File: config.mk
export PLATFORM = asap7
export DESIGN_NAME = alu_result_stage
export DESIGN_NICKNAME = d
export VERILOG_FILES = /design/src/rtl/alu_result_stage.sv
export SDC_FILE = /design/constraint.sdc
export NUM_CORES = 1
export LEC_CHECK = 0
export BUFFER_PORTS_ARGS = -buffer_cell BUFx4_ASAP7_75t_R
export CORE_ASPECT_RATIO = 1.25
export CORE_MARGIN = 1
export CORE_UTILIZATION = 41
export CORNER = WC
export DETAILED_ROUTE_END_ITERATION = 7
export HOLD_SLACK_MARGIN = 2.0
export PLACE_DENSITY = 0.81
export SLEW_MARGIN = 10
export SYNTH_ARGS = -nofsm -noshare
export SYNTH_HDL_FRONTEND = slang
export SYNTH_SLANG_ARGS = --single-unit
File: constraint.sdc
# times in ps, capacitances in fF
create_clock -name clk -period 460 [get_ports clk]
set_input_delay 46 -clock clk [delete_from_list [all_inputs] [get_ports clk]]
set_output_delay 46 -clock clk [all_outputs]
set_load 1 [all_outputs]
File: src/rtl/alu_result_stage.sv
// ALU result stage: merges partial-width results into the old destination value,
// owns architectural EFLAGS and presents one writeback entry with a valid/ready handshake.
module alu_result_stage #(
  parameter int               REG_W      = 64,
  parameter int               REG_ADDR_W = 4,
  parameter int               BIT_MODE_W = 2,
  parameter logic [REG_W-1:0] EFLAGS_RST = REG_W'(2),
  parameter int               CNT_W      = 32
) (
  input  logic                  clk,
  input  logic                  rstn,
  input  logic                  flush,
  input  logic                  in_valid,
  output logic                  in_ready,
  input  logic [REG_W-1:0]      in_d,
  input  logic [REG_W-1:0]      in_eflags,
  input  logic [REG_W-1:0]      in_old_d,
  input  logic [BIT_MODE_W-1:0] in_bit_mode,
  input  logic [REG_ADDR_W-1:0] in_dst,
  input  logic                  in_wr_reg,
  input  logic                  in_wr_flags,
  output logic [REG_W-1:0]      eflags_as_src,
  output logic                  wb_valid,
  input  logic                  wb_ready,
  output logic [REG_ADDR_W-1:0] wb_dst,
  output logic [REG_W-1:0]      wb_data,
  output logic                  fwd_valid,
  output logic [CNT_W-1:0]      retired
);

  typedef enum logic {
    ST_EMPTY = 1'b0,
    ST_FULL  = 1'b1
  } entry_state_e;

  entry_state_e          state_q, state_d;
  logic [REG_ADDR_W-1:0] wb_dst_q, wb_dst_d;
  logic [REG_W-1:0]      wb_data_q, wb_data_d;
  logic                  wr_reg_q, wr_reg_d;
  logic [REG_W-1:0]      eflags_q, eflags_d;
  logic [CNT_W-1:0]      retired_q, retired_d;
  logic                  accept_s;
  logic                  fire_s;

  // x86-64 width rules: 8/16-bit writes keep upper old bits, 32-bit writes zero-extend.
  function automatic logic [REG_W-1:0] merge_width(
    input logic [BIT_MODE_W-1:0] mode,
    input logic [REG_W-1:0]      d,
    input logic [REG_W-1:0]      old
  );
    logic [REG_W-1:0] r;
    case (mode)
      BIT_MODE_W'(0): r = {old[REG_W-1:8], d[7:0]};
      BIT_MODE_W'(1): r = {old[REG_W-1:16], d[15:0]};
      BIT_MODE_W'(2): r = {{(REG_W-32){1'b0}}, d[31:0]};
      default:        r = d;
    endcase
    return r;
  endfunction

  assign in_ready      = (state_q == ST_EMPTY) | wb_ready | flush;
  assign accept_s      = in_valid & in_ready & ~flush;
  assign fire_s        = (state_q == ST_FULL) & wb_ready;
  assign wb_valid      = (state_q == ST_FULL);
  assign wb_dst        = wb_dst_q;
  assign wb_data       = wb_data_q;
  assign eflags_as_src = eflags_q;
  assign retired       = retired_q;
  assign fwd_valid     = wb_valid & wr_reg_q;

  // Next-state selection for the entry, EFLAGS and retire counter.
  always_comb begin
    state_d   = state_q;
    wb_dst_d  = wb_dst_q;
    wb_data_d = wb_data_q;
    wr_reg_d  = wr_reg_q;
    eflags_d  = eflags_q;
    retired_d = retired_q;

    if (flush) begin
      state_d = ST_EMPTY;
    end else if (accept_s) begin
      state_d   = ST_FULL;
      wb_dst_d  = in_dst;
      wb_data_d = merge_width(in_bit_mode, in_d, in_old_d);
      wr_reg_d  = in_wr_reg;
    end else if (fire_s) begin
      state_d = ST_EMPTY;
    end else begin
      state_d = state_q;
    end

    // Bit 1 of EFLAGS is reserved and always reads as one.
    if (accept_s && in_wr_flags) begin
      eflags_d = {in_eflags[REG_W-1:2], 1'b1, in_eflags[0]};
    end else begin
      eflags_d = eflags_q;
    end

    if (fire_s && !flush && !(&retired_q)) begin
      retired_d = retired_q + CNT_W'(1);
    end else begin
      retired_d = retired_q;
    end
  end

  // Stage registers with asynchronous reset.
  always_ff @(posedge clk or negedge rstn) begin
    if (!rstn) begin
      state_q   <= ST_EMPTY;
      wb_dst_q  <= '0;
      wb_data_q <= '0;
      wr_reg_q  <= 1'b0;
      eflags_q  <= EFLAGS_RST;
      retired_q <= '0;
    end else begin
      state_q   <= state_d;
      wb_dst_q  <= wb_dst_d;
      wb_data_q <= wb_data_d;
      wr_reg_q  <= wr_reg_d;
      eflags_q  <= eflags_d;
      retired_q <= retired_d;
    end
  end

endmodule

# Word level (Yosys, flattened, before mapping)

Cells that the tools add are included.

Register bits after elaboration: 165
Output and inout port bits: 167
Logic and storage cells: 30

Add/subtract/negate cells: 1
Equality and inequality tests: 2
Muxes and demuxes: 4
Bitwise logic cells: 8
Reduce and logical (&&, ||, !) cells: 9

Operators with widths:

| cell                                                 | count |
|---|---|
| one-hot mux 64 bit (3 select lines)                  | 1 |
| adder 32 x 1 -> 32 bit (second input constant)       | 1 |
| AND reduction 32 bit                                 | 1 |
| AND 1 bit                                            | 4 |
| logical AND 1 bit                                    | 3 |
| two-way mux 1 bit                                    | 3 |
| nonzero test 3 bit                                   | 1 |
| equality test 2 x 1 -> 1 bit (second input constant) | 1 |
| equality test 2 bit (second input constant)          | 1 |
| zero test 1 bit                                      | 2 |
| zero test 2 bit                                      | 1 |
| NOT 1 bit                                            | 2 |
| bitwise OR 1 bit                                     | 2 |
| AND reduction 2 bit                                  | 1 |

# Logic depth before layout (Yosys ltp)

Gate-level depths: netlist of the first run.

Depth after elaboration: 7
Mapped depth: 8

# Worst setup path after synthesis of the first run

No wires, ideal clock.

Path kind: flip-flop to flip-flop
Start point: register retired_q[12], in the netlist retired[12]
End point: register retired_q[10], in the netlist retired[10]
Setup time: 34.1 ps
Arrival time: 448.2 ps
Data required time: 425.9 ps
Setup slack: -22.3 ps
Stages on the path, launching flop included: 7
Path buffers: 1
Cells stage by stage: DFFASRHQNx1 OR4x1 OR4x1 NOR3x1 BUFx2 OR3x1 OA21x2

Longest elaborated chain between the ends: 3

RTL lines:

| item                   | RTL line | source |
|---|---|---|
| from (decl)            | 41       | `logic [CNT_W-1:0] retired_q, retired_d;` |
| from (signal assigned) | 122      | `retired_q <= retired_d;` |
| AND reduction 32 bit   | 100      | `if (fire_s && !flush && !(&retired_q)) begin` |
| zero test 1 bit        | 100      |  |
| logical AND 1 bit      | 100      |  |

No other way between the ends.
A chain may end at the register's enable or synchronous reset.

# Worst setup path in the final report of the first run

Start point: register retired_q[14], in the netlist retired[14]
End point: register retired_q[29], in the netlist retired[29]

Longest elaborated chain between the ends: 3
Elaborated cells between the ends (all ways): 4

RTL lines:

| item |
|---|
| branches (longest 3 deep; another with adder 32 x 1 -> 32 bit) |

Several ways; the timed one is not identified.

==> impl_metrics.py, run 1 <==
metrics = {
    "global_route": {
        "grt_pass1_vias": 10700,
        "grt_max_degree": 57,
        "grt_pass1_wl_um": 5290,
        "track_usage_pct": 11.6,
        "overflow": 0,
    },
    "logic_synthesis": {
        "synth_top_area_cell": "DFFASRHQNx1",
        "synthTopCellsByArea": "DFFASRHQNx1 (54%), INVx1 (7.0%), AO21x1 (6.4%)",
        "yosysUniqueCellTypes": 28,
        "yosys.area_share.simple_pct": 15.5,
        "postSynth.asyncResetShare_pct": 100,
        "syn-cell-area_sq_um": 117,
        "synth.avg_cell_area_sq_um": 0.143,
        "yosysSeqAreaShare_pct": 53.6,
        "synth_comb_area_leader": "compound AO/OA/AOI/OAI gates",
        "synth_flop_cell": "DFFASRHQNx1",
        "yosys_warnings": 1,
        "synth_compound_area_share_pct": 19.1,
        "synthAdderAreaFrac_pct": 0,
        "ys_ff_latch": 165,
        "synth-xor-area-share_pct": 2.10,
        "synth_cells": 816,
        "synth_top_area_share_pct": 53.6,
    },
    "setup_path": {
        "startpoint_type": "flop",
        "max_stage_delay_ps": 105,
        "r2r_slack_ps": 2,
        "critPathLaunch": "retired[14]",
        "crit_path_end_kind": "flop",
        "crit_chain": "OR4x1 -> OR4x1 -> NOR3x1 -> BUFx6f -> OR3x1 -> XNOR2x1",
        "crit_fanout": 12,
        "cp.arrival_ps": 548,
        "cp.required_ps": 550,
        "crit_buf_inv": 1,
        "cp_top_family": "simple AND/OR/NAND/NOR gates",
        "r2r-start": "retired[14]",
        "cpMostUsedCell": "OR4x1",
        "cpMaxStageDelayCell": "DFFASRHQNx1",
        "worstSetupPathType": "reg2reg",
    },
    "sta": {
        "relSlewSlack_pct": 49.8,
        "finalSetupViolations": 0,
        "fin_crit_sh_pct": 99.6,
        "finClkSkew_ps": 8.67,
        "rsz0062_at_grt": "yes",
        "final_hold_viol_count": 0,
        "tightest_slew_ps": 161,
        "period_minus_slack_ps": 458,
        "slew_viol_final": 0,
        "max_freq_mhz": 2180,
    },
    "detailed_routing": {
        "wire_per_inst_um": 1.92,
        "drt-m2-wl_um": 983,
        "drt-total-wl_um": 3410,
        "ant_nets": 0,
        "num_vias": 10800,
        "wl_m4_um": 494,
        "wl_m3_um": 1730,
        "drt-vias-per-instance": 6.10,
        "first_pass_iters": 4,
        "drtIter0Drc": 208,
        "drc": 0,
    },
    "floorplanning": {
        "die_h_um": 20.9,
        "start_util_pct": 41.7,
        "num_io_pins": 372,
        "design.core.area_sq_um": 280,
        "rows": 69,
        "die_width_um": 17.1,
        "die_area_sq_um": 356,
    },
    "run": {
        "drv_cap": 0,
    },
    "cts": {
        "ctsLongestPathBuffers": 2,
        "cts_tree": "built",
        "cts_sinks": 165,
        "clock_latency_ps": 125,
        "htreeDepth": 4,
        "numCtsBuffers": 17,
        "clkTransAtPathRegs_ps": 27,
        "cts_root_buf": "BUFx4",
    },
    "pwr": {
        "ir_drop_mv": 2.82,
        "total_power_w": 0.00100,
        "p_per_area_nw_per_um2": 5280,
        "cellLeakagePower_nw": 2100,
    },
    "place": {
        "dp.cells": 1487,
        "globalplace.congestion": 0.596,
        "io_buffers": 361,
        "placed_area_sq_um": 166,
        "dp_hpwl_um": 2380,
    },
    "finish": {
        "area_growth_pct": 62.9,
        "instances_no_fill": 1772,
        "fin_nets": 1826,
        "fillers": 1160,
        "final_util_pct": 68.0,
        "antennaDiodeCount": 0,
        "drive_gt1_share_pct": 50.3,
        "fin_area_sq_um": 190,
    },
    "worst_hold_path": {
        "hp-class": "in2reg",
        "hp-start": "in_old_d[20]",
    },
    "status": {
        "outcome": "complete, no violations",
    },
}
state kept, by name (all words and copies together), names as in the netlist:
register,flops
eflags_as_src,63
retired,32
wb_data,64
wb_dst,4
wb_valid,1
wr_reg_q,1
logic make-up after synthesis:
kind of cell	count (synthesis)
AOI/OAI and AO/OA	209
xor gates and xnor gates	15
buffers and inverters	230
DFF	165
other	1
and+or+nand+nor	196
cells in the final DEF (no fill, tap or decap), types with 2 or more instances in the layout:
cell type and n:
OR2x4 2, OR3x1 28, OR4x1 15, AOI21x1 22
INVx1 186, INVx5 4, INVx3 2, NOR2x1 75
BUFx2 287, BUFx10 18, OR2x2 16, TIEHIx1 166
OAI21x1 2, BUFx8 3, AO221x1 32, DFFASRHQNx1 165
NOR3x1 2, INVx4 3, NAND2x1 16, AO21x1 86
OA21x2 47, OR5x1 9, OA211x2 18, BUFx4 361
AND4x1 2, BUFx5 5, XNOR2x1 3, AND3x1 3
OR4x2 6, AND2x2 20, XNOR2x2 12, BUFx6f 12
metrics by stage:
step	TNS (ps)	worst slack [ps]	hold WS (ps)
after floorplan	-146	-15.1	17.8
after global placement	0	8.85	70.5
after detailed placement	0	3.09	69.4
after CTS	0	0.0882	6.11
after global routing	-27.3	-7.84	3.09
final	0	1.69	11.1
cell usage after synthesis (all sizes together), types with 3 or more instances:
master	instances
NOR2	75
BUF	43
NAND2	16
DFFASRHQN	165
OR2	18
OA21	47
AOI21	22
AO21	86
XNOR2	15
AO221	32
OA211	18
AND3	3
OR5	10
AND2	21
INV	187
OR4	21
OR3	28
where the power goes:
group          leakage (nW)  internal (W)  switching (W)
logic                  1590      0.000205       0.000129
registers               404      0.000351      0.0000317
clock network           100      0.000157       0.000127
total                  2100      0.000713       0.000289
metal layers:
metal	up-vias	track usage, %
M7	-	0
M6	0	0
M5	2	4.11
M4	234	6.22
M3	889	24.5
M2	5616	22.0
M1	4071	-
tightest hold or removal path: cells and delay by family:
family	cells	cell delay [ps]
AND/OR/NAND/NOR	1	14
AO/OA/AOI/OAI	2	43
buffers and inverters	2	59
final cells by class:
type                       instances  area [sq um]  share of cell area (%)
inverter                         187          8.19                    4.31
timing repair buffer             664          60.1                    31.6
clock inverter                     9         0.816                   0.430
tap                              138          4.02                    2.12
clock buffer                      23          4.27                    2.25
tie                              166          7.26                    3.82
multi-input combinational        420          42.8                    22.5
sequential                       165          62.5                    32.9
worst paths after layout:
kind / end / depth (start not counted)
worst max-delay path: retired[29] / 6
worst min-delay path: wb_data[20] / 5
worst max register to register: retired[29] / 6
worst min register to register: wb_data[28] / 1
max in group asynchronous: eflags_as_src[29] / 5
min in group asynchronous: eflags_as_src[22] / 5
timing repair:
action | 4_1_cts | 5_1_grt
hold endpoints to repair | 181 | 0
pin swaps | 0 | 6
endpoints found under the setup margin | 4 | 13
hold buffers | 245 | 0
setup buffers | 0 | 8
(Power assumes the default switching activity.)
==> inputs of run 2 (changes only) <==
- ABC_AREA: default -> 1
- BUFFER_PORTS_ARGS: -buffer_cell BUFx4_ASAP7_75t_R -> -buffer_cell BUFx3_ASAP7_75t_R
- PLACE_DENSITY: 0.81 -> 0.8
==> run 2 against run 1 <==
Net effect: via count is 17% higher; cell area is 7.3% higher; fmax is 1.9% higher; global-route usage is 1.0 points higher; core utilization is 2.5 points lower; wire length is 27% higher; die area is 9.3% higher; worst setup slack better by 8.8 ps; sequential power is 4% lower; critical path type unchanged.
==> impl_metrics.py, run 2 <==
metrics = {
    "logic_synthesis": {
        "synth_cells": 964,
        "yosysMostFrequentCell": "INVx1",
        "synthTopCellsByArea": "DFFASRHQNx1 (49%), AO21x1 (10%), NOR2x1 (9.2%)",
        "yosys.area_share.simple_pct": 22.4,
        "synth_top_area_cell": "DFFASRHQNx1",
        "yosysSeqAreaShare_pct": 48.5,
        "synth_compound_area_share_pct": 17.5,
        "synth_comb_area_leader": "simple AND/OR/NAND/NOR gates",
        "yosys_warnings": 1,
        "postSynth.asyncResetShare_pct": 100,
        "synth_flop_cell": "DFFASRHQNx1",
        "synthTopCellsByCount": "INVx1 (182), DFFASRHQNx1 (165), AO21x1 (148), NOR2x1 (136), NAND2x1 (72)",
        "synth_top_area_share_pct": 48.5,
        "synth-xor-area-share_pct": 2.36,
        "syn-cell-area_sq_um": 129,
        "yosysUniqueCellTypes": 22,
        "ys_ff_latch": 165,
        "synth.avg_cell_area_sq_um": 0.134,
        "synthAdderAreaFrac_pct": 0,
    },
    "pwr": {
        "switching_share_pct": 32.7,
        "combPwrFrac_pct": 36.7,
        "seqPwrFrac_pct": 35.4,
        "total_power_w": 0.00103,
        "power.switching_w": 0.000338,
        "cellLeakagePower_nw": 2250,
        "ir_drop_mv": 2.53,
        "p_int_w": 0.000694,
        "power_frac_clock_pct": 27.9,
        "p_per_area_nw_per_um2": 5070,
    },
    "finish": {
        "mostFrequentLayoutCell": "BUFx2",
        "largest_reg_flops": 64,
        "area_growth_pct": 58.2,
        "multi_input_area_sq_um": 54.4,
        "seq_area_sq_um": 62.5,
        "fillers": 1213,
        "drive_gt1_share_pct": 46.3,
        "final_cell_mix": "BUFx2 (391), BUFx3 (365), INVx1 (181)",
        "fin_nets": 2068,
        "fin_area_sq_um": 204,
        "antennaDiodeCount": 0,
    },
    "place": {
        "dp_hpwl_um": 2670,
        "placed_area_sq_um": 171,
        "globalplace.congestion": 0.622,
        "io_buffers": 361,
    },
    "sta": {
        "relSlewSlack_pct": 31.1,
        "fin_crit_sh_pct": 97.7,
        "whs_ps": 12.1,
        "period_minus_slack_ps": 450,
        "rsz0062_at_grt": "no",
        "fin_setup_tns_ps": 0,
        "final_hold_viol_count": 0,
        "finClkSkew_ps": 8.45,
        "slew_viol_final": 0,
        "max_freq_mhz": 2220,
        "tightest_slew_ps": 221,
        "finalSetupViolations": 0,
    },
    "floorplanning": {
        "die_area_sq_um": 390,
        "num_io_pins": 372,
        "die_width_um": 17.9,
        "die_h_um": 21.8,
        "start_util_pct": 41.3,
        "design.core.area_sq_um": 312,
        "rows": 73,
    },
    "cts": {
        "cts_root_buf": "BUFx4",
        "cts_tree": "built",
        "numCtsBuffers": 17,
        "clkTransAtPathRegs_ps": 26,
        "clock_latency_ps": 127,
        "ctsLongestPathBuffers": 2,
        "cts_sinks": 165,
        "htreeDepth": 4,
    },
    "detailed_routing": {
        "num_vias": 12700,
        "drc": 0,
        "wire_per_inst_um": 2.14,
        "drt-vias-per-instance": 6.27,
        "drtIter0Drc": 226,
        "ant_nets": 0,
        "drt-total-wl_um": 4320,
        "first_pass_iters": 4,
    },
    "global_route": {
        "grt_pass1_wl_um": 6240,
        "grt_pass1_vias": 12000,
        "grt_max_degree": 75,
        "overflow": 0,
        "track_usage_pct": 12.6,
    },
    "setup_path": {
        "cp.required_ps": 556,
        "crit_fanout": 46,
        "crit_path_end_kind": "flop",
        "startpoint_type": "flop",
        "worstSetupPathType": "reg2reg",
        "cp.arrival_ps": 546,
    },
    "status": {
        "outcome": "complete, no violations",
    },
    "worst_hold_path": {
        "hp-class": "in2reg",
    },
    "run": {
        "drv_cap": 0,
    },
}
==> run 2: cell types whose count changed after synthesis, moves of 19 or more <==
cell | before | now
OAI21x1 | 2 | 27
NOR2x1 | 75 | 136
AND3x1 | 3 | 64
OR3x1 | 28 | 0
OA21x2 | 47 | 9
AO21x1 | 86 | 148
XOR2x2 | 0 | 19
NAND2x1 | 16 | 72
AO221x1 | 32 | 0
AO22x1 | 0 | 32
==> run 2: final timing paths <==
path                                   startpoint                 to  slack, ps  cells past startpoint
worst min register to register  eflags_as_src[45]  eflags_as_src[45]        103                      2
worst max register to register           wb_valid         wb_data[4]         10                      7
worst max-delay path                     wb_valid         wb_data[4]         10                      7
min in group asynchronous                    rstn   eflags_as_src[0]         22                      5
max in group asynchronous                    rstn        wb_data[46]        349                      5
worst min-delay path                  in_wr_flags  eflags_as_src[60]         12                      3
==> run 2: metal layers <==
metal | wire length (um) | part of all wire, % | up-vias | global-route usage (%)
M1 | - | - | 4630 | -
M2 | 1180 | 27 | 6621 | 23.0
M3 | 2290 | 53 | 1178 | 27.5
M4 | 611 | 14 | 249 | 6.30
M5 | 228 | 5.3 | 2 | 4.69
M6 | 3 | 0.069 | 0 | 0
M7 | 0 | 0 | - | 0
==> run 2: kinds of logic (layout without fill, tap and decap cells) <==
logic type / count (synthesis) / count (layout)
compound gates: 226 / 226
xor+xnor: 19 / 19
buf+inv: 233 / 979
flops: 165 / 165
other cells: 1 / 166
simple gates: 320 / 320
==> run 2: cell type report <==
| class | instances | share of cell area [%] |
|---|---|---|
| tie | 166 | 3.56 |
| clock inverter | 11 | 0.851 |
| multi-input combinational | 565 | 26.7 |
| clock buffer | 20 | 1.94 |
| inverter | 182 | 3.91 |
| sequential | 165 | 30.7 |
| timing repair buffer | 766 | 30.3 |
| tap | 146 | 2.09 |
==> run 2: timing repair <==
action,CTS,global route
setup buffers,0,3
hold buffers,333,33
endpoints found under the setup margin,0,1
hold endpoints to repair,207,13
==> run 2: power by group through the flow <==
| stage | clock [W] | sequential (W) | combinational [W] |
|---|---|---|---|
| floorplan | 0 | 0.000369 | 0.000163 |
| global placement | 0 | 0.000369 | 0.000308 |
| detailed placement | 0 | 0.000369 | 0.000311 |
| CTS | 0.000290 | 0.000365 | 0.000360 |
| global route | 0.000301 | 0.000368 | 0.000394 |
| finish | 0.000289 | 0.000366 | 0.000379 |
==> run 2: critical path, stage by stage, from the launching register on <==
cell	delay [ps]
DFFASRHQNx1	106
NOR2x1	35
NOR2x1	39
BUFx6f	47
BUFx6f	60
NOR2x1	40
AO21x1	38
BUFx2	32
==> run 2: stage by stage <==
stage                     util, %  instances  setup slack [ps]
after floorplan                 -       1129              25.0
after global placement       54.9       1621              24.8
after detailed placement     54.9       1621              22.3
after CTS                    64.6       1985              15.8
after global routing         65.4       2021              1.86
final                        65.4       2021              10.4
==> inputs of run 3 (changes only) <==
- CORE_MARGIN: 1 -> default
- MAX_ROUTING_LAYER: default -> M5
- PLACE_DENSITY: 0.8 -> 0.78
- clock period: 460 -> 510 ps (I/O delays scaled with it)
==> run 3 against run 2 <==
Net effect: global-route usage is 3.4 points higher; cell area shrank 1.6%; largest power group is now registers; critical path type unchanged; non-clock buffer count is 40 lower; die area did not move; sequential share of layout area grew 0.49 points; sequential cell count is the same; wire length fell by 6.6%; fmax decreased by 6.8%; critical path depth unchanged; count of clock-buffer cells in the layout grew 3; sequential power fell by 9.8%.
==> impl_metrics.py, run 3 (same netlist as run 2, synthesis figures left out) <==
metrics = {
    "status": {
        "outcome": "complete, no violations",
    },
    "global_route": {
        "grt_max_degree": 76,
        "grt_pass1_vias": 11800,
        "track_usage_pct": 16.0,
        "overflow": 0,
        "grt_pass1_wl_um": 6070,
    },
    "setup_path": {
        "cp.arrival_ps": 602,
        "r2r-start": "wb_valid",
        "crit_fanout": 46,
        "cp.required_ps": 629,
        "crit_path_end_kind": "flop",
        "r2r_end": "wb_data[5]",
        "critPathLaunch": "wb_valid",
        "r2r_slack_ps": 28,
        "worstSetupPathType": "reg2reg",
        "rr_worst_depth": 7,
        "startpoint_type": "flop",
    },
    "sta": {
        "slew_viol_final": 0,
        "finClkSkew_ps": 7.37,
        "period_minus_slack_ps": 482,
        "finalSetupViolations": 0,
        "fin_crit_sh_pct": 94.6,
        "tightest_slew_ps": 228,
        "fin_setup_tns_ps": 0,
        "rsz0062_at_grt": "no",
        "final_hold_viol_count": 0,
        "relSlewSlack_pct": 28.7,
        "max_freq_mhz": 2070,
    },
    "floorplanning": {
        "die_area_sq_um": 390,
        "design.core.area_sq_um": 312,
        "rows": 73,
        "num_io_pins": 372,
        "die_h_um": 21.8,
        "start_util_pct": 41.3,
        "die_width_um": 17.9,
    },
    "pwr": {
        "p_per_area_nw_per_um2": 4560,
        "switching_share_pct": 31.6,
        "power.switching_w": 0.000290,
        "seqPwrFrac_pct": 36.1,
        "power_frac_clock_pct": 28.5,
        "total_power_w": 0.000916,
        "combPwrFrac_pct": 35.5,
        "ir_drop_mv": 2.57,
        "p_int_w": 0.000624,
        "cellLeakagePower_nw": 2200,
    },
    "detailed_routing": {
        "first_pass_iters": 4,
        "drt-total-wl_um": 4040,
        "num_vias": 12200,
        "drc": 0,
        "drt-vias-per-instance": 6.16,
        "ant_nets": 0,
        "drtIter0Drc": 217,
        "wire_per_inst_um": 2.04,
    },
    "place": {
        "globalplace.congestion": 0.656,
        "io_buffers": 361,
        "dp_hpwl_um": 2690,
    },
    "finish": {
        "drive_gt1_share_pct": 45.1,
        "fillers": 1380,
        "largest_reg_flops": 64,
        "antennaDiodeCount": 0,
        "fin_nets": 2028,
        "seq_area_sq_um": 62.5,
        "mostFrequentLayoutCell": "BUFx3",
        "area_growth_pct": 55.7,
        "final_cell_mix": "BUFx3 (366), BUFx2 (351), INVx1 (181)",
        "multi_input_area_sq_um": 54.4,
    },
    "worst_hold_path": {
        "min_delay_path_depth": 4,
        "holdPathEnd": "wb_data[55]",
        "hp-class": "in2reg",
        "hp-start": "in_d[55]",
    },
    "cts": {
        "numCtsBuffers": 17,
        "clkTransAtPathRegs_ps": 24,
        "cts_root_buf": "BUFx4",
        "ctsLongestPathBuffers": 2,
        "clock_latency_ps": 128,
        "cts_sinks": 165,
        "cts_tree": "built",
        "htreeDepth": 4,
    },
    "run": {
        "drv_cap": 0,
    },
}
[run 3: cell count changes in the layout (fill, tap and decap cells not counted), moves of 2 or more]
cell,before,now
CKINVDCx6p67,2,0
BUFx2,391,351
BUFx6f,5,8
BUFx10,18,20
BUFx8,3,1
[run 3: cell type report]
class | count | share of cell area [%]
inverter | 182 | 3.97
multi-input combinational | 565 | 27.1
sequential | 165 | 31.2
tie | 166 | 3.62
timing repair buffer | 726 | 29.4
tap | 146 | 2.12
clock buffer | 23 | 2.16
clock inverter | 8 | 0.479
[run 3: per-layer routing]
layer  track usage, %  up-vias  routed length, um  part of all wire [%]
M1                  -     4550                  -                     -
M3               26.8      990               2110                    52
M6                  -        0                  0                     0
M5               4.41        0                223                   5.5
M4               5.48      220                496                    12
M7                  -        -                  0                     0
M2               23.3     6441               1200                    30
[run 3: power by group through the flow]
stage	clock (W)	combinational, W	sequential [W]
2_1_floorplan	0	0.000147	0.000332
3_3_place_gp	0	0.000277	0.000333
3_5_place_dp	0	0.000279	0.000334
4_1_cts	0.000263	0.000317	0.000329
5_1_grt	0.000272	0.000340	0.000332
6_report	0.000261	0.000325	0.000330
[run 3: what timing repair did]
action,in CTS,in global routing
hold buffers,306,25
setup buffers,0,0
hold endpoints to repair,203,22
[run 3: metrics by stage]
stage               cell area [sq um]  utilization, %  hold WS [ps]  worst slack (ps)  std cells
floorplan                         136               -          22.8              75.0       1129
global placement                  171            54.9          79.4              47.1       1619
detailed placement                171            54.9          79.3              43.6       1619
CTS                               199            63.8          2.01              38.0       1956
global route                      201            64.4          2.07              18.3       1981
finish                            201            64.4          9.92              27.6       1981
[run 3: worst max-delay path, stage by stage, from the launching register on]
cell and delay (ps):
DFFASRHQNx1 103, NOR2x1 38, NOR2x1 47, BUFx6f 65, BUFx6f 77, NOR2x1 32, AO21x1 39, BUFx2 30
[run 3: how the worst max path moves through the flow]
stage / endpoint / depth (start not counted)
after floorplan: retired[6] / 8
after global placement: retired[25] / 8
after detailed placement: retired[15] / 8
after CTS: retired[15] / 8
after global routing: retired[25] / 8
final: wb_data[5] / 7
